==> src/rtl/tag_probe_arbiter.sv <==
// tag_probe_arbiter
// Merges processor read (AR) and write (AW) address requests into the single
// tag-probe stream of the DRAM cache controller. Every granted request issues
// one index probe and pushes a matching {is_write, addr, id} entry into the
// tag FIFO, so tag compare can pair the returned tags with their requests.
// Grants are throttled by FIFO almost-full and by an outstanding-probe credit
// counter that tag compare returns through retire_i.
//
// Configuration macro: TAG_ARB_READ_PRIORITY_EN
//   undefined (default) : round-robin between AR and AW when both are valid
//   defined             : strict read priority, AW granted only when AR idle

module tag_probe_arbiter #(
    parameter int ADDR_WIDTH      = 64,
    parameter int ID_WIDTH        = 16,
    parameter int INDEX_WIDTH     = 4,
    parameter int INDEX_LSB       = 6,
    parameter int MAX_OUTSTANDING = 8
) (
    input  logic                                 clk,
    input  logic                                 rst_n,

    // processor read request
    input  logic [ID_WIDTH-1:0]                  arid_i,
    input  logic [ADDR_WIDTH-1:0]                araddr_i,
    input  logic                                 arvalid_i,
    output logic                                 arready_o,

    // processor write request
    input  logic [ID_WIDTH-1:0]                  awid_i,
    input  logic [ADDR_WIDTH-1:0]                awaddr_i,
    input  logic                                 awvalid_i,
    output logic                                 awready_o,

    // tag probe to the memory controller
    output logic [ID_WIDTH-1:0]                  probe_id_o,
    output logic [INDEX_WIDTH-1:0]               probe_index_o,
    output logic                                 probe_valid_o,
    input  logic                                 probe_ready_i,

    // tag FIFO push
    input  logic                                 fifo_afull_i,
    output logic                                 fifo_write_en_o,
    output logic [ADDR_WIDTH+ID_WIDTH:0]         fifo_data_o,

    // credit return and status
    input  logic                                 retire_i,
    output logic [$clog2(MAX_OUTSTANDING+1)-1:0] outstanding_o,
    output logic                                 err_o
);

    localparam int CNT_W  = $clog2(MAX_OUTSTANDING + 1);
    localparam int FIFO_W = ADDR_WIDTH + ID_WIDTH + 1;

    typedef enum logic {
        IDLE = 1'b0,   // no probe presented
        PEND = 1'b1    // probe presented, waiting for probe_ready_i
    } state_t;

    state_t                  state_q;
    state_t                  state_d;

    logic [CNT_W-1:0]        cnt_q;
    logic [CNT_W-1:0]        cnt_d;
    logic                    err_q;
    logic                    err_d;

    logic                    slot_free;
    logic                    credit_ok;
    logic                    can_grant;
    logic                    sel_w;
    logic                    grant;
    logic [ID_WIDTH-1:0]     gnt_id;
    logic [ADDR_WIDTH-1:0]   gnt_addr;
    logic [INDEX_WIDTH-1:0]  gnt_index;
    logic [FIFO_W-1:0]       gnt_entry;

    // ------------------------------------------------------------------
    // Grant qualification
    // ------------------------------------------------------------------

    // The probe slot can take a new request when empty or draining this cycle.
    assign slot_free = (state_q == IDLE) || probe_ready_i;
    assign credit_ok = (cnt_q < CNT_W'(MAX_OUTSTANDING));
    assign can_grant = slot_free && !fifo_afull_i && credit_ok;

`ifdef TAG_ARB_READ_PRIORITY_EN
    // Strict read priority: a write only wins when no read is requesting.
    assign sel_w = awvalid_i && !arvalid_i;
`else
    // Which side the last grant went to; reset to 1 so the first contended
    // grant goes to AR.
    logic last_w_q;

    // Round-robin: on contention pick the side that was not granted last.
    assign sel_w = awvalid_i && (!arvalid_i || !last_w_q);
`endif

    // Readies are held low while reset is asserted, whatever the inputs do.
    assign arready_o = rst_n && can_grant && arvalid_i && !sel_w;
    assign awready_o = rst_n && can_grant && sel_w;
    assign grant     = arready_o || awready_o;

    // Payload of whichever side is being granted.
    assign gnt_id    = sel_w ? awid_i   : arid_i;
    assign gnt_addr  = sel_w ? awaddr_i : araddr_i;
    assign gnt_index = gnt_addr[INDEX_LSB +: INDEX_WIDTH];
    assign gnt_entry = {sel_w, gnt_addr, gnt_id};

    // ------------------------------------------------------------------
    // Probe handshake FSM
    // ------------------------------------------------------------------

    // State register for the probe slot.
    // NOTE: sequential state uses non-blocking assignments so every register
    // samples the pre-edge values, independent of block evaluation order.
    always_ff @(posedge clk or negedge rst_n) begin
        if (!rst_n) begin
            state_q <= IDLE;
        end else begin
            state_q <= state_d;
        end
    end

    // Next-state: a grant always (re)loads the slot; otherwise a taken probe
    // empties it and an untaken one holds.
    // NOTE: the default assignment first keeps every path assigned, so no
    // latch is inferred.
    always_comb begin
        state_d = state_q;
        case (state_q)
            IDLE: begin
                if (grant) begin
                    state_d = PEND;
                end
            end
            PEND: begin
                if (grant) begin
                    state_d = PEND;
                end else if (probe_ready_i) begin
                    state_d = IDLE;
                end
            end
            default: state_d = IDLE;
        endcase
    end

    assign probe_valid_o = (state_q == PEND);

    // ------------------------------------------------------------------
    // Probe payload, FIFO push and arbitration history
    // ------------------------------------------------------------------

    // Capture the granted request into the probe and FIFO-push registers;
    // they hold their value while the probe waits for probe_ready_i.
    // NOTE: these are plain datapath flops (not a memory array), so they take
    // the asynchronous reset and come up at zero.
    always_ff @(posedge clk or negedge rst_n) begin
        if (!rst_n) begin
            probe_id_o      <= '0;
            probe_index_o   <= '0;
            fifo_write_en_o <= 1'b0;
            fifo_data_o     <= '0;
        end else begin
            fifo_write_en_o <= grant;
            if (grant) begin
                probe_id_o    <= gnt_id;
                probe_index_o <= gnt_index;
                fifo_data_o   <= gnt_entry;
            end
        end
    end

`ifdef TAG_ARB_READ_PRIORITY_EN
`else
    // Remember which side won the most recent grant for round-robin.
    always_ff @(posedge clk or negedge rst_n) begin
        if (!rst_n) begin
            last_w_q <= 1'b1;
        end else if (grant) begin
            last_w_q <= sel_w;
        end
    end
`endif

    // ------------------------------------------------------------------
    // Outstanding-probe credits and retire error
    // ------------------------------------------------------------------

    // A grant takes a credit, a retire returns one; both together cancel.
    // A retire with nothing outstanding is a protocol error: the count stays
    // put and the sticky error flag is raised.
    always_comb begin
        cnt_d = cnt_q;
        err_d = err_q;
        if (retire_i && (cnt_q == '0)) begin
            err_d = 1'b1;
        end
        case ({grant, retire_i})
            2'b10: cnt_d = cnt_q + CNT_W'(1);
            2'b01: begin
                if (cnt_q != '0) begin
                    cnt_d = cnt_q - CNT_W'(1);
                end
            end
            default: cnt_d = cnt_q;
        endcase
    end

    // Credit counter and sticky error register.
    always_ff @(posedge clk or negedge rst_n) begin
        if (!rst_n) begin
            cnt_q <= '0;
            err_q <= 1'b0;
        end else begin
            cnt_q <= cnt_d;
            err_q <= err_d;
        end
    end

    assign outstanding_o = cnt_q;
    assign err_o         = err_q;

endmodule

==> config.mk <==
export PLATFORM = asap7
export DESIGN_NAME = tag_probe_arbiter
export DESIGN_NICKNAME = d
export VERILOG_FILES = /design/src/rtl/tag_probe_arbiter.sv
export SDC_FILE = /design/constraint.sdc
export NUM_CORES = 1
export LEC_CHECK = 0
export BUFFER_PORTS_ARGS = -buffer_cell BUFx2_ASAP7_75t_R
export CELL_PAD_IN_SITES_DETAIL_PLACEMENT = 1
export CELL_PAD_IN_SITES_GLOBAL_PLACEMENT = 2
export CORE_UTILIZATION = 29
export CORNER = WC
export DETAILED_ROUTE_END_ITERATION = 10
export PLACE_DENSITY_LB_ADDON = 0.1
export SYNTH_ARGS = -nofsm -noshare
export SYNTH_HDL_FRONTEND = slang
export SYNTH_SLANG_ARGS = --single-unit
==> constraint.sdc <==
# times in ps, capacitances in fF
create_clock -name clk -period 560 [get_ports clk]
set_input_delay 0 -clock clk [delete_from_list [all_inputs] [get_ports clk]]
set_output_delay 0 -clock clk [all_outputs]
set_load 2 [all_outputs]
==> asap7_excerpts/config.mk <==
# Some lines of asap7/config.mk
# The design's config.mk overrides what is set with ?=.
export DONT_USE_CELLS          = *x1p*_ASAP7* *xp*_ASAP7*
export DONT_USE_CELLS          += SDF* ICG*
export IO_PLACER_H             ?= M4
export IO_PLACER_V             ?= M5
export PLACE_DENSITY ?= 0.60
export MIN_ROUTING_LAYER       ?= M2
export MIN_CLK_ROUTING_LAYER   ?= M4
export MAX_ROUTING_LAYER       ?= M7
==> asap7_excerpts/tech.lef <==
# Some lines of asap7/lef/asap7_tech_1x_201209.lef
LAYER M2
  TYPE ROUTING ;
  DIRECTION HORIZONTAL ;
  WIDTH 0.018 ;
  PITCH 0.045 0.036 ;
END M2
LAYER M3
  TYPE ROUTING ;
  DIRECTION VERTICAL ;
  PITCH 0.036 ;
  WIDTH 0.018 ;
END M3
LAYER M4
  TYPE ROUTING ;
  DIRECTION HORIZONTAL ;
  PITCH 0.048 ;
  WIDTH 0.024 ;
END M4
LAYER M5
  TYPE ROUTING ;
  DIRECTION VERTICAL ;
  PITCH 0.048 ;
  WIDTH 0.024 ;
END M5
LAYER M6
  TYPE ROUTING ;
  DIRECTION HORIZONTAL ;
  PITCH 0.064 ;
  WIDTH 0.032 ;
END M6
LAYER M7
  TYPE ROUTING ;
  DIRECTION VERTICAL ;
  PITCH 0.064 ;
  WIDTH 0.032 ;
  TYPE ROUTING ;
  DIRECTION VERTICAL ;
END M7
# Some lines of asap7/lef/asap7sc7p5t_28_R_1x_220121a.lef
SITE asap7sc7p5t
  CLASS CORE ;
  SIZE 0.054 BY 0.270 ;
END asap7sc7p5t
==> asap7_excerpts/setRC.tcl <==
# Some lines of asap7/setRC.tcl
# Resistance in kohm and capacitance in fF, per um of wire. Final timing uses extracted values instead.
set_layer_rc -layer M2 -resistance 4.62311E-02 -capacitance 1.84542E-01
set_layer_rc -layer M3 -resistance 3.63251E-02 -capacitance 1.53955E-01
set_layer_rc -layer M4 -resistance 2.03083E-02 -capacitance 1.89434E-01
set_layer_rc -layer M5 -resistance 1.93005E-02 -capacitance 1.71593E-01
set_layer_rc -layer M6 -resistance 1.18619E-02 -capacitance 1.76146E-01
set_layer_rc -layer M7 -resistance 1.25311E-02 -capacitance 1.47030E-01
set_wire_rc -signal -resistance 3.23151E-02 -capacitance 1.73323E-01
set_wire_rc -clock -resistance 5.13971E-02 -capacitance 1.44549E-01
==> asap7_excerpts/cells.lib <==
/* Excerpt of the cell library that the flow read, with its values unchanged. Cells: for some kinds
   of gate, the type with the most instances after synthesis of run 1. It also covers part of the
   worst setup path after layout of run 1. Delay tables are given for some arcs of that path, cut to
   the rows and columns near its slews and loads. Where several tables fit an arc's edges, the
   slowest sets its delay; tables that set no delay on this path are left out. Units and nominal
   conditions, the same in each file, are given once. Everything else is left out. */
/* asap7/lib/NLDM/asap7sc7p5t_AO_RVT_SS_nldm_211120.lib.gz */
library (asap7sc7p5t_AO_RVT_SS_nldm_211120) {
  delay_model : table_lookup;
  capacitive_load_unit (1,ff);
  leakage_power_unit : "1pW";
  time_unit : "1ps";
  voltage_unit : "1V";
  nom_temperature : 100;
  nom_voltage : 0.63;
  operating_conditions (PVT_0P63V_100C) {
    process : 1;
    temperature : 100;
    voltage : 0.63;
  }
  cell (AO21x1_ASAP7_75t_R) {
    area : 0.08748;
    leakage_power () {
      value : 1595.57;
    }
    pin (Y) {
      direction : output;
      function : "(A1 * A2) + (B)";
    }
    pin (A1) {
      direction : input;
      capacitance : 0.514506;
    }
    pin (A2) {
      direction : input;
      capacitance : 0.528252;
    }
    pin (B) {
      direction : input;
      capacitance : 0.529141;
    }
  }
}
/* asap7/lib/NLDM/asap7sc7p5t_INVBUF_RVT_SS_nldm_220122.lib.gz */
library (asap7sc7p5t_INVBUF_RVT_SS_nldm_211120) {
  cell (INVx1_ASAP7_75t_R) {
    area : 0.04374;
    leakage_power () {
      value : 707.158;
    }
    pin (Y) {
      direction : output;
      function : "!A";
    }
    pin (A) {
      direction : input;
      capacitance : 0.578766;
    }
  }
}
/* asap7/lib/NLDM/asap7sc7p5t_OA_RVT_SS_nldm_211120.lib.gz */
library (asap7sc7p5t_OA_RVT_SS_nldm_211120) {
  cell (OA211x2_ASAP7_75t_R) {
    area : 0.11664;
    leakage_power () {
      value : 2244.72;
    }
    pin (Y) {
      direction : output;
      function : "(A1 * B * C) + (A2 * B * C)";
    }
    pin (A1) {
      direction : input;
      capacitance : 0.452518;
    }
    pin (A2) {
      direction : input;
      capacitance : 0.481403;
    }
    pin (B) {
      direction : input;
      capacitance : 0.364942;
    }
    pin (C) {
      direction : input;
      capacitance : 0.375156;
    }
  }
}
/* asap7/lib/NLDM/asap7sc7p5t_SEQ_RVT_SS_nldm_220123.lib */
library (asap7sc7p5t_SEQ_RVT_SS_nldm_220123) {
  lu_table_template (delay_template_7x7) {
    variable_1 : input_net_transition;
    variable_2 : total_output_net_capacitance;
  }
  cell (DFFASRHQNx1_ASAP7_75t_R) {
    area : 0.37908;
    leakage_power () {
      value : 4004.39;
    }
    pin (QN) {
      direction : output;
      function : "IQN";
      timing () {
        related_pin : "CLK";
        timing_sense : non_unate;
        timing_type : rising_edge;
        cell_rise (delay_template_7x7) {
          index_1 ("40, 80");
          index_2 ("1.44, 2.88");
          values ( \
            "96.0466, 109.524", \
            "106.946, 120.426" \
          );
        }
      }
    }
    pin (CLK) {
      direction : input;
      capacitance : 0.433982;
    }
    pin (D) {
      direction : input;
      capacitance : 0.527811;
    }
    pin (RESETN) {
      direction : input;
      capacitance : 0.704025;
    }
    pin (SETN) {
      direction : input;
      capacitance : 1.02641;
    }
    ff (IQN,IQNN) {
      clear : "!SETN";
      clocked_on : "CLK";
      next_state : "!D";
      preset : "!RESETN";
    }
  }
}
/* asap7/lib/NLDM/asap7sc7p5t_SIMPLE_RVT_SS_nldm_211120.lib.gz */
library (asap7sc7p5t_SIMPLE_RVT_SS_nldm_211120) {
  lu_table_template (delay_template_7x7_x1) {
    variable_1 : input_net_transition;
    variable_2 : total_output_net_capacitance;
  }
  cell (AND2x2_ASAP7_75t_R) {
    area : 0.08748;
    pin (Y) {
      direction : output;
      function : "(A * B)";
      timing () {
        related_pin : "B";
        timing_sense : positive_unate;
        timing_type : combinational;
        cell_fall (delay_template_7x7_x1) {
          index_1 ("20, 40");
          index_2 ("1.44, 2.88");
          values ( \
            "33.7086, 38.4094", \
            "40.9098, 45.5245" \
          );
        }
      }
    }
    pin (A) {
      direction : input;
      capacitance : 0.447496;
    }
    pin (B) {
      direction : input;
      capacitance : 0.490388;
    }
  }
  cell (FAx1_ASAP7_75t_R) {
    area : 0.20412;
    pin (CON) {
      direction : output;
      function : "(!A * !B) + (!A * !CI) + (!B * !CI)";
    }
    pin (SN) {
      direction : output;
      function : "(A * B * !CI) + (A * !B * CI) + (!A * B * CI) + (!A * !B * !CI)";
      timing () {
        related_pin : "CI";
        timing_sense : positive_unate;
        timing_type : combinational;
        when : "(!A * B)";
        cell_fall (delay_template_7x7_x1) {
          index_1 ("10, 20");
          index_2 ("1.44, 2.88, 5.76");
          values ( \
            "79.6795, 123.472, 210.857", \
            "82.4697, 126.206, 213.681" \
          );
        }
      }
    }
    pin (A) {
      direction : input;
      capacitance : 1.68142;
    }
    pin (B) {
      direction : input;
      capacitance : 1.83977;
    }
    pin (CI) {
      direction : input;
      capacitance : 1.3961;
    }
  }
  cell (NAND2x1_ASAP7_75t_R) {
    area : 0.08748;
    leakage_power () {
      value : 1019.9;
    }
    pin (Y) {
      direction : output;
      function : "(!A) + (!B)";
    }
    pin (A) {
      direction : input;
      capacitance : 0.924899;
    }
    pin (B) {
      direction : input;
      capacitance : 0.924444;
    }
  }
  cell (NOR2x1_ASAP7_75t_R) {
    area : 0.08748;
    pin (Y) {
      direction : output;
      function : "(!A * !B)";
      timing () {
        related_pin : "A";
        timing_sense : negative_unate;
        timing_type : combinational;
        cell_fall (delay_template_7x7_x1) {
          index_1 ("20, 40, 80");
          index_2 ("1.44, 2.88, 5.76");
          values ( \
            "21.118, 28.2535, 42.3532", \
            "28.3449, 35.9602, 49.8647", \
            "38.8807, 49.1963, 65.5221" \
          );
        }
      }
    }
    pin (A) {
      direction : input;
      capacitance : 0.940205;
    }
    pin (B) {
      direction : input;
      capacitance : 0.955654;
    }
  }
  cell (OR4x1_ASAP7_75t_R) {
    area : 0.10206;
    pin (Y) {
      direction : output;
      function : "(A) + (B) + (C) + (D)";
      timing () {
        related_pin : "B";
        timing_sense : positive_unate;
        timing_type : combinational;
        cell_fall (delay_template_7x7_x1) {
          index_1 ("20, 40");
          index_2 ("0.72, 1.44");
          values ( \
            "56.2461, 62.5703", \
            "60.2463, 66.5584" \
          );
        }
      }
    }
    pin (A) {
      direction : input;
      capacitance : 0.553988;
    }
    pin (B) {
      direction : input;
      capacitance : 0.50988;
    }
    pin (C) {
      direction : input;
      capacitance : 0.505853;
    }
    pin (D) {
      direction : input;
      capacitance : 0.524946;
    }
  }
}
# Cells and area after synthesis of run 1, for the excerpt's cell types
# synth_cell_usage
lib_cell	count	area_um2
INVx1	94	4.112
DFFASRHQNx1	89	33.738
NAND2x1	83	7.261
AO21x1	82	7.173
OA211x2	81	9.448
NOR2x1	4	0.350
OR4x1	2	0.204
AND2x2	2	0.175
FAx1	1	0.204
types not in the excerpt (18)	174	16.607
all cells	612	79.271

# Worst setup path after layout of run 1, arc by arc
# Extracted parasitics: loads include the wires, and delays are computed at the effective capacitance, not at the whole load.
# layout_path_start
path_type	reg2reg
launch_clk_at_ps	96.3
# layout_path_arcs
lib_cell	pins	edges	input_wire_delay_ps	in_slew_ps	output_load_fF	cell_delay_ps
DFFASRHQNx1	CLK to QN	rise to rise	0.0	42.0	2.16	103.2
NOR2x1	A to Y	rise to fall	0.2	52.4	2.34	36.8
OR4x1	B to Y	fall to fall	0.2	38.8	1.13	63.6
AND2x2	B to Y	fall to fall	0.0	26.5	2.23	38.5
FAx1	CI to SN	fall to fall	0.3	19.7	1.82	93.6
INVx1	A to Y	fall to rise	0.1	92.2	0.70	27.7
OR2x2	A to Y	rise to rise	0.1	33.6	0.63	33.9
OA21x2	A2 to Y	rise to rise	0.0	13.8	0.46	28.5
AO32x1	B2 to Y	rise to rise	0.0	12.8	0.62	33.9
# layout_path_end
t_arrival_ps	557.0
required_time_ps	635.2
slack_ps	78.2

==> out/qor.csv, run 1 <==
stage;metric;value;unit
die;Core Footprint;266.8;µm²
sta;Worst Clk Skew;7.950;ps
clock_tree;clock latency on the worst-skew pair;96;ps
layout;most frequent cells in the layout;467 x BUFx2, 93 x INVx1, 89 x DFFASRHQNx1, 89 x TIEHIx1, 83 x NAND2x1;
die;io pins;277;
clock_tree;Root Driver;BUFx4;
synthesis;Yosys warnings;1;
detailed_routing;routed vias/inst;6.099;
die;effective utilization at floorplan;29.71;%
sta;relative slew slack;29.44;%
detailed_routing;drt wl/cell;2.011;µm
synthesis;Mapped Cells;612;
layout;Layout Nets;1278;
worst_setup_path;r2r worst-path depth;8;
clock_tree;CTS Hold Bufs;177;
die;# rows;60;
grt;first-pass GRT wire length;3847;µm
pwr;Int Power;0.0004069;W
sta;final hold violations;0;
clock_tree;Num CTS Buffers;9;
sta;Setup-failing EPs final;0;
sta;worst hold margin;3.447;ps
die;Die X;18.53;µm
layout;ant diodes;0;
detailed_routing;total number of vias;7532;
pwr;share of total power in the clock network;13.9;%
synthesis;Mapped Area;79.27;µm²
worst_setup_path;Required @ worst endpoint;635;ps
clock_tree;CTS Buffer Depth;2;
sta;unrepaired setup endpoints after global routing;false;
detailed_routing;Starting DRT DRC Count;183;
sta;Worst Tran Pin Value;225.8;ps
sta;Final period util;86.03;%
place;placed cell areas;101.8;µm²
place;DP Worst Slack;81.67;ps
hold_path;Hold Crit Start;retire_i;
detailed_routing;Final Routed Wirelength;2483;µm
hold_path;Hold Crit Class;in2reg;
worst_setup_path;Setup crit start;probe_valid_o;
clock_tree;CTS tree;built;
synthesis;post-synthesis sequential area ratio;42.56;%
clock_tree;CTS resizes;0;
clock_tree;Clock Pin Slew Worst Setup and Hold Paths;42;ps
grt;largest net degree at the start of global routing;85;
worst_setup_path;reg-to-reg startpoint;probe_valid_o;
synthesis;number of synthesized register bits;89;
layout;share of cells above drive strength 1;59.19;%
synthesis;post-synthesis cell type count;27;
worst_setup_path;startpoint types;register;
pwr;Peak supply drop;0.002019;V
die;chip height;18.53;µm
grt;vias in the first global route;7604;
pwr;Pwr Density;5477;nW/µm²
layout;Design Area, Final;117.1;µm²
grt;Tot GR Track Use;8.631;%
worst_setup_path;delay of the slowest critical-path stage;103;ps
clock_tree;CTS H-tree depth;3;
clock_tree;postcts setup bufs;0;
worst_setup_path;Setup Crit Path Kind;reg2reg;
pwr;Sw Pwr;0.0002333;W
pwr;combinational fraction of design power;49.4;%
synthesis;Post-Syn Area per Cell;0.1295;µm²
worst_setup_path;r2r setup slk;78;ps
pwr;Tot Pwr;0.0006414;W
place;Post-DP HPWL;1730;µm
sta;Setup WS post-layout;78.22;ps
place;number of port buffers;276;
worst_setup_path;worst path cell trace;NOR2x1, OR4x1, AND2x2, FAx1, INVx1, OR2x2, OA21x2, AO32x1;
pwr;Sw Share;36.37;%
sta;Slew Viols, Final;0;
die;die area;343.5;µm²
sta;maximum operating frequency;2.076;GHz
detailed_routing;Antenna Violating Nets Remaining;0;
sta;Total Neg Setup Slack;0;ps
hold_path;hold depth;5;
flow_run;max_cap viols;0;
worst_setup_path;crit path max-delay cell type;DFFASRHQNx1;
run_status;status;finished, final reports clean;
detailed_routing;drt pass-1 iters;5;
pwr;LEAKAGE;1156;nW
layout;most common cell after layout, fill and taps aside;BUFx2;
pwr;sequential share of power;36.7;%
clock_tree;clock sinks;89;
sta;Tmin final;481.8;ps
worst_setup_path;Data arrival, critical path;557;ps
worst_setup_path;crit path max fanout;4;
worst_setup_path;Worst setup EP type;register;
place;gp weighted congestion;0.5329;
detailed_routing;Residual DRC;0;
layout;area grow syn2layout;47.71;%
grt;gr ovfl total;0;
[cells by family (layout without fill, tap and decap cells)]
kind of cell | after synthesis | count (layout) | synth area share (%)
compound gates | 252 | 252 | 32.68
xor+xnor | 2 | 2 | 0.4046
fa+ha+maj | 1 | 1 | 0.2575
buf+inv | 169 | 584 | 13.11
flops | 89 | 89 | 42.56
other cells | 1 | 89 | 0.05518
simple gates | 98 | 98 | 10.93
[worst max-delay path: cells and delay by family, from the launching register on]
kind            cells  cell delay (ps)
simple gates        4              173
flops               1              103
fa+ha+maj           1               94
compound gates      2               62
buf+inv             1               28
[synthesized netlist by cell type]
cell / instances / share of area (%)
OR5x1: 1 / 0.15
AND4x1: 2 / 0.26
OA211x2: 81 / 12
BUFx3: 14 / 1.5
AOI22x1: 1 / 0.18
AO221x1: 1 / 0.18
AO32x1: 1 / 0.15
XNOR2x2: 2 / 0.40
BUFx2: 55 / 5.1
AO21x1: 82 / 9.0
OR4x1: 2 / 0.26
OR3x1: 2 / 0.22
NOR2x1: 4 / 0.44
OA22x2: 1 / 0.18
NAND2x1: 83 / 9.2
INVx4: 1 / 0.11
BUFx12f: 2 / 0.66
TIEHIx1: 1 / 0.055
AOI21x1: 2 / 0.29
FAx1: 1 / 0.26
OAI21x1: 2 / 0.29
DFFASRHQNx1: 89 / 43
INVx1: 94 / 5.2
OA21x2: 81 / 10
OR2x2: 2 / 0.22
BUFx6f: 3 / 0.55
AND2x2: 2 / 0.22
[power groups by stage]
stage | Clock (W) | Sequential [W] | Combinational (W)
after floorplan | 0 | 0.000234 | 0.000220
after global placement | 0 | 0.000239 | 0.000299
after detailed placement | 0 | 0.000239 | 0.000302
after CTS | 0.0000912 | 0.000236 | 0.000320
after global routing | 0.0000961 | 0.000239 | 0.000336
final | 0.0000894 | 0.000235 | 0.000317
[final cells by class]
cell class,count,area (µm²)
inverter,95,4.228
clock inverter,3,0.2624
timing repair buffer,473,34.90
tap,120,3.499
clock buffer,13,1.473
sequential,89,33.74
multi-input combinational,353,35.09
fill,1942,149.7
tie,89,3.893
[path summary, 6_finish.rpt]
path / endpoint
worst max-delay path: outstanding_o[1]
worst min-delay path: outstanding_o[3]
worst max register to register: outstanding_o[1]
worst min register to register: fifo_data_o[51]
max in group asynchronous: last_w_q
min in group asynchronous: outstanding_o[2]
[per-stage QoR]
stage / instances / utilization [%]
floorplan: 700 / -
global placement: 1033 / 38.15
detailed placement: 1033 / 38.15
CTS: 1226 / 43.64
global route: 1235 / 43.89
finish: 1235 / 43.89
[layer usage]
metal / global-route usage [%] / wire (µm) / vias up
M7: 0 / 0 / -
M6: 0 / 0 / 2
M5: 3.826 / 175 / 2
M4: 3.217 / 221 / 161
M3: 17.15 / 1180 / 431
M2: 18.21 / 905 / 4010
M1: - / - / 2926
[state kept, by name (all words and copies together) (netlist names)]
signal	flops
probe_index_o	3
err_o	1
fifo_write_en_o	1
outstanding_o	4
last_w_q	1
fifo_data_o	63
probe_valid_o	1
probe_id_o	15
(Power assumes the default switching activity.)
==> run 2, diff against run 1 <==
--- a/config.mk
+++ b/config.mk
@@ -12,6 +12,7 @@
 export CORNER = WC
 export DETAILED_ROUTE_END_ITERATION = 10
 export PLACE_DENSITY_LB_ADDON = 0.1
+export REMOVE_ABC_BUFFERS = 1
 export SYNTH_ARGS = -nofsm -noshare
 export SYNTH_HDL_FRONTEND = slang
 export SYNTH_SLANG_ARGS = --single-unit
==> out/qor.csv, run 2 (synthesized netlist as in run 1, its figures left out) <==
stage;metric;value;unit;change
run_status;status;finished, violations left;;
run_status;failing checks;slew limit;;
worst_setup_path;worst path cell trace;NAND2x1, OR4x1, AND2x2, FAx1, INVx1, OR2x2, OA21x2, AO32x1;;
sta;unrepaired setup endpoints after global routing;false;;
pwr;sequential share of power;36.6;%;about the same
worst_setup_path;Data arrival, critical path;571;ps;+14 ps
pwr;Sw Pwr;0.0002365;W;+1.4%
detailed_routing;total number of vias;7634;;+1.4%
clock_tree;Clock Pin Slew Worst Setup and Hold Paths;43;ps;about the same
sta;Tmin final;503.8;ps;+22.06 ps
die;effective utilization at floorplan;29.71;%;unchanged
die;# rows;60;;unchanged
detailed_routing;drt wl/cell;1.999;µm;-0.56%
die;die area;343.5;µm²;unchanged
worst_setup_path;r2r worst-path depth;8;;unchanged
worst_setup_path;Worst Setup EP;outstanding_o[1];;
layout;area grow syn2layout;47.93;%;
flow_run;max_cap viols;0;;unchanged
grt;largest net degree at the start of global routing;87;;+2.4%
sta;Worst Clk Skew;7.494;ps;-0.4558 ps
layout;share of cells above drive strength 1;59.30;%;+0.11 points
layout;Largest Register;fifo_data_o;;
clock_tree;Root Driver;BUFx4;;
detailed_routing;routed vias/inst;6.166;;+1.1%
worst_setup_path;crit path max fanout;6;;+2
worst_setup_path;Setup Crit Path Kind;reg2reg;;
pwr;share of total power in the clock network;13.8;%;about the same
sta;Slew Viols, Final;26;;+26
clock_tree;Num CTS Buffers;9;;unchanged
clock_tree;CTS tree;built;;
clock_tree;clock sinks;89;;unchanged
die;Core Footprint;266.8;µm²;unchanged
sta;relative slew slack;-5.590;%;-35 points
layout;register area;33.74;µm²;unchanged
grt;first-pass GRT wire length;3803;µm;-1.1%
sta;Final period util;89.97;%;+3.9 points
detailed_routing;Antenna Violating Nets Remaining;0;;unchanged
pwr;Sw Share;36.85;%;+0.48 points
worst_setup_path;Required @ worst endpoint;628;ps;-8 ps
worst_setup_path;reg-to-reg startpoint;outstanding_o[3];;
clock_tree;clock latency on the worst-skew pair;96;ps;about the same
pwr;Int Power;0.0004041;W;-0.69%
pwr;Peak supply drop;0.001762;V;-13%
layout;Design Area, Final;117.3;µm²;+0.15%
detailed_routing;Residual DRC;0;;unchanged
grt;vias in the first global route;7837;;+3.1%
pwr;Pwr Density;5473;nW/µm²;about the same
worst_setup_path;reg2reg end;outstanding_o[1];;
worst_setup_path;crit path max-delay cell type;DFFASRHQNx1;;
pwr;Tot Pwr;0.0006418;W;about the same
pwr;LEAKAGE;1157;nW;about the same
layout;Fillers;1943;;+0.051%
sta;maximum operating frequency;1.985;GHz;-4.4%
layout;most common cell after layout, fill and taps aside;BUFx2;;
layout;Util after Layout;43.95;%;+0.066 points
worst_setup_path;r2r setup slk;56;ps;-22 ps
die;chip height;18.53;µm;unchanged
layout;Layout Nets;1281;;+0.23%
grt;Tot GR Track Use;8.552;%;-0.079 points
sta;Worst Tran Pin Value;337.9;ps;+112.1 ps
detailed_routing;drt pass-1 iters;4;;-1
layout;most frequent cells in the layout;467 x BUFx2, 93 x INVx1, 89 x DFFASRHQNx1, 89 x TIEHIx1, 83 x NAND2x1;;
clock_tree;CTS H-tree depth;3;;unchanged
die;io pins;277;;unchanged
worst_setup_path;Setup crit start;outstanding_o[3];;
clock_tree;CTS Buffer Depth;2;;unchanged
clock_tree;postcts setup bufs;0;;unchanged
sta;Setup-failing EPs final;0;;unchanged
layout;ant diodes;0;;unchanged
detailed_routing;Final Routed Wirelength;2475;µm;-0.32%
place;placed cell areas;101.7;µm²;-0.11%
layout;Multi-input gate area;35.09;µm²;unchanged
detailed_routing;Starting DRT DRC Count;135;;-26%
pwr;combinational fraction of design power;49.6;%;+0.2 points
sta;final hold violations;0;;unchanged
worst_setup_path;Worst setup EP type;register;;
worst_setup_path;startpoint types;register;;
die;Die X;18.53;µm;unchanged
worst_setup_path;delay of the slowest critical-path stage;124;ps;+21 ps
layout;max reg flops;63;;unchanged
hold_path;Hold Crit Class;in2reg;;
sta;worst hold margin;6.372;ps;+2.925 ps
grt;gr ovfl total;0;;unchanged
place;gp weighted congestion;0.5146;;-3.4%
place;number of port buffers;276;;unchanged
place;Post-DP HPWL;1679;µm;-2.9%
-- run 2: per-stage QoR --
step                std cells  TNS [ps]  worst slack (ps)
floorplan                 626    -57976            -845.8
global placement         1032         0             76.27
detailed placement       1032         0             70.56
CTS                      1225         0             58.51
global route             1238         0             47.11
finish                   1238         0             56.16
-- run 2: how the worst min path moves through the flow --
stage	from	endpoint	slack [ps]	cells past startpoint
after floorplan	rst_n	last_w_q	-43	0
after global placement	rst_n	fifo_data_o[48]	4	1
after detailed placement	rst_n	fifo_data_o[48]	5	1
after CTS	awaddr_i[29]	fifo_data_o[45]	0.7	4
after global routing	awaddr_i[36]	fifo_data_o[52]	0.06	4
final	awaddr_i[46]	fifo_data_o[62]	6	4
-- run 2: layout make-up --
cell class	instances	share of cell area, %
Multi-Input combinational cell	353	29.93
Timing Repair Buffer	476	29.91
Sequential cell	89	28.77
Inverter	95	3.606
Tie cell	89	3.320
Tap cell	120	2.984
Clock buffer	11	1.082
Clock inverter	5	0.3979
-- run 2: layer usage --
layer / up-vias / track usage, % / routed length, µm
M1: 2932 / - / -
M2: 4127 / 17.65 / 938
M3: 403 / 17.65 / 1186
M4: 172 / 2.512 / 166
M5: 0 / 4.049 / 182
M6: 0 / 0 / 0
M7: - / 0 / 0
-- run 2: worst max-delay path, delay by kind of cell, from the launching register on --
kind	cells	cell delay [ps]
buffers and inverters	1	26
AOI/OAI and AO/OA	2	62
and+or+nand+nor	4	169
adders and majority gates	1	92
DFF	1	124
-- run 2: timing repair --
item                      4_1_cts  5_1_grt
hold buffers                  177       13
hold endpoints to repair      176       13
resized for setup               0        0
-- run 2: power groups by stage --
stage | clock (W) | combinational [W] | sequential, W
after CTS | 0.0000912 | 0.000321 | 0.000235
after detailed placement | 0 | 0.000302 | 0.000239
after floorplan | 0 | 0.000200 | 0.000244
after global routing | 0.0000958 | 0.000336 | 0.000238
after global placement | 0 | 0.000300 | 0.000239
final | 0.0000885 | 0.000318 | 0.000235
==> run 3, diff against run 2 <==
--- a/config.mk
+++ b/config.mk
@@ -10,8 +10,10 @@
 export CELL_PAD_IN_SITES_GLOBAL_PLACEMENT = 2
 export CORE_UTILIZATION = 29
 export CORNER = WC
+export CTS_BUF_LIST = BUFx16f_ASAP7_75t_R
 export DETAILED_ROUTE_END_ITERATION = 10
 export PLACE_DENSITY_LB_ADDON = 0.1
+export RECOVER_POWER = 50
 export REMOVE_ABC_BUFFERS = 1
 export SYNTH_ARGS = -nofsm -noshare
 export SYNTH_HDL_FRONTEND = slang
==> out/qor.csv, run 3 (synthesized netlist as in run 1, its figures left out) <==
stage;metric;value;unit;change
run_status;status;finished, violations left;;
run_status;failing checks;slew limit;;
clock_tree;Num CTS Buffers;9;;unchanged
detailed_routing;Starting DRT DRC Count;133;;-1.5%
die;effective utilization at floorplan;29.71;%;unchanged
detailed_routing;Final Routed Wirelength;2337;µm;-5.6%
detailed_routing;Residual DRC;0;;unchanged
pwr;LEAKAGE;1079;nW;-6.7%
worst_setup_path;r2r setup slk;62;ps;+6 ps
place;Post-DP HPWL;1679;µm;unchanged
worst_setup_path;Worst setup EP type;register;;
worst_setup_path;crit path max fanout;6;;unchanged
sta;Total Neg Setup Slack;0;ps;unchanged
die;die area;343.5;µm²;unchanged
place;gp weighted congestion;0.5146;;unchanged
clock_tree;clock sinks;89;;unchanged
place;number of port buffers;276;;unchanged
layout;most frequent cells in the layout;343 x BUFx2, 93 x INVx1, 89 x DFFASRHQNx1, 89 x TIEHIx1, 83 x NAND2x1;;
die;Core Footprint;266.8;µm²;unchanged
detailed_routing;total number of vias;7052;;-7.6%
worst_setup_path;startpoint types;register;;
sta;unrepaired setup endpoints after global routing;false;;
detailed_routing;Antenna Violating Nets Remaining;0;;unchanged
clock_tree;CTS Buffer Depth;2;;unchanged
clock_tree;Clock Pin Slew Worst Setup and Hold Paths;19;ps;-24 ps
detailed_routing;drt wl/cell;2.100;µm;+5.0%
layout;register area;33.74;µm²;unchanged
clock_tree;Root Driver;BUFx16f;;
sta;Final period util;88.85;%;-1.1 points
worst_setup_path;reg-to-reg startpoint;outstanding_o[3];;
sta;Tmin final;497.6;ps;-6.275 ps
layout;Multi-input gate area;35.09;µm²;unchanged
detailed_routing;drt pass-1 iters;3;;-1
sta;Worst Clk Skew;5.088;ps;-2.406 ps
grt;Tot GR Track Use;8.104;%;-0.45 points
layout;Util after Layout;41.16;%;-2.8 points
layout;Largest Register;fifo_data_o;;
layout;most common cell after layout, fill and taps aside;BUFx2;;
clock_tree;postcts setup bufs;0;;unchanged
sta;maximum operating frequency;2.010;GHz;+1.3%
worst_setup_path;Required @ worst endpoint;593;ps;-34 ps
detailed_routing;M4 Wirelength;168;µm;+1.2%
worst_setup_path;Data arrival, critical path;531;ps;-40 ps
die;chip height;18.53;µm;unchanged
sta;relative slew slack;-86.41;%;-81 points
hold_path;Hold Crit Class;in2reg;;
detailed_routing;WL M2;898;µm;-4.3%
die;Die X;18.53;µm;unchanged
detailed_routing;routed wl M3;1091;µm;-8.0%
die;io pins;277;;unchanged
layout;ant diodes;0;;unchanged
layout;Fillers;1850;;-4.8%
grt;largest net degree at the start of global routing;87;;unchanged
place;placed cell areas;101.7;µm²;unchanged
die;# rows;60;;unchanged
pwr;Pwr Density;6329;nW/µm²;+16%
worst_setup_path;r2r worst-path depth;8;;unchanged
layout;area grow syn2layout;38.53;%;
hold_path;hold depth;3;;-1
pwr;Peak supply drop;0.002228;V;+26%
sta;Setup-failing EPs final;0;;unchanged
sta;final hold violations;0;;unchanged
clock_tree;CTS H-tree depth;3;;unchanged
worst_setup_path;reg2reg end;outstanding_o[1];;
clock_tree;CTS tree;built;;
worst_setup_path;Setup crit start;outstanding_o[3];;
clock_tree;CTS resizes;0;;unchanged
layout;share of cells above drive strength 1;54.18;%;-5.1 points
grt;vias in the first global route;7228;;-7.8%
hold_path;Min-Delay Endpoint;probe_id_o[0];;
sta;Slew Viols, Final;87;;+230%
sta;Worst Tran Pin Value;596.5;ps;+258.6 ps
hold_path;Hold Crit Start;arid_i[0];;
layout;max reg flops;63;;unchanged
flow_run;max_cap viols;0;;unchanged
layout;Layout Nets;1156;;-9.8%
worst_setup_path;Setup Crit Path Kind;reg2reg;;
layout;Design Area, Final;109.8;µm²;-6.4%
detailed_routing;routed vias/inst;6.336;;+2.8%
grt;first-pass GRT wire length;3593;µm;-5.5%
clock_tree;clock latency on the worst-skew pair;67;ps;-30 ps
grt;gr ovfl total;0;;unchanged
[run 3: cell count changes in the layout (fill, tap and decap cells not counted)]
cell,change
BUFx2,-124
BUFx16f,+9
INVx2,+2
BUFx8,-2
BUFx6f,-1
BUFx4,-9
[run 3: power by group]
group | switching, W | internal (W) | total, W
Clock | 0.0000622 | 0.0000909 | 0.000153
Sequential | 0.0000327 | 0.000204 | 0.000237
Combinational | 0.000147 | 0.000157 | 0.000305
[run 3: cell type report]
type / count / share of cell area (%)
Inverter: 95 / 3.850
Timing Repair Buffer: 351 / 23.58
Clock buffer: 9 / 2.629
Sequential cell: 89 / 30.72
Clock inverter: 7 / 0.5311
Multi-Input combinational cell: 353 / 31.96
Tie cell: 89 / 3.545
Tap cell: 120 / 3.186
[run 3: routing by layer]
layer  vias up  part of all wire, %  GRT usage, %
M6           0                    0             0
M1        2682                    -             -
M4         177                  7.2         2.478
M2        3816                   38         17.14
M7           -                    0             0
M5           0                  7.6         3.908
M3         377                   47         16.26
[run 3: what timing repair did]
action                                  CTS  global route
endpoints found under the hold margin    67             1
endpoints found under the setup margin    0             0
hold buffers                             64             1
[run 3: worst max-delay path, cell delays in order, from the launching register on]
cell and delay, ps:
DFFASRHQNx1 115, NAND2x1 31, OR4x1 65, AND2x2 39, FAx1 90, INVx1 27
OR2x2 33, OA21x2 29, AO32x1 34
[run 3: how the worst max path moves through the flow]
stage	endpoint	slack, ps
after detailed placement	outstanding_o[1]	71
after global placement	outstanding_o[1]	76
after global routing	outstanding_o[1]	49
after floorplan	outstanding_o[1]	-846
final	outstanding_o[1]	62
after CTS	outstanding_o[1]	61
[run 3: stage by stage]
stage               total power (W)  hold slack (ps)  std cells  setup WS [ps]
floorplan                 0.0004435           -42.84        626         -845.8
global placement          0.0005388            4.396       1032          76.27
detailed placement        0.0005414            4.681       1032          70.56
CTS                       0.0007035           0.2403       1112          61.48
global route              0.0007240           0.8432       1113          49.17
finish                    0.0006951           0.1827       1113          62.43
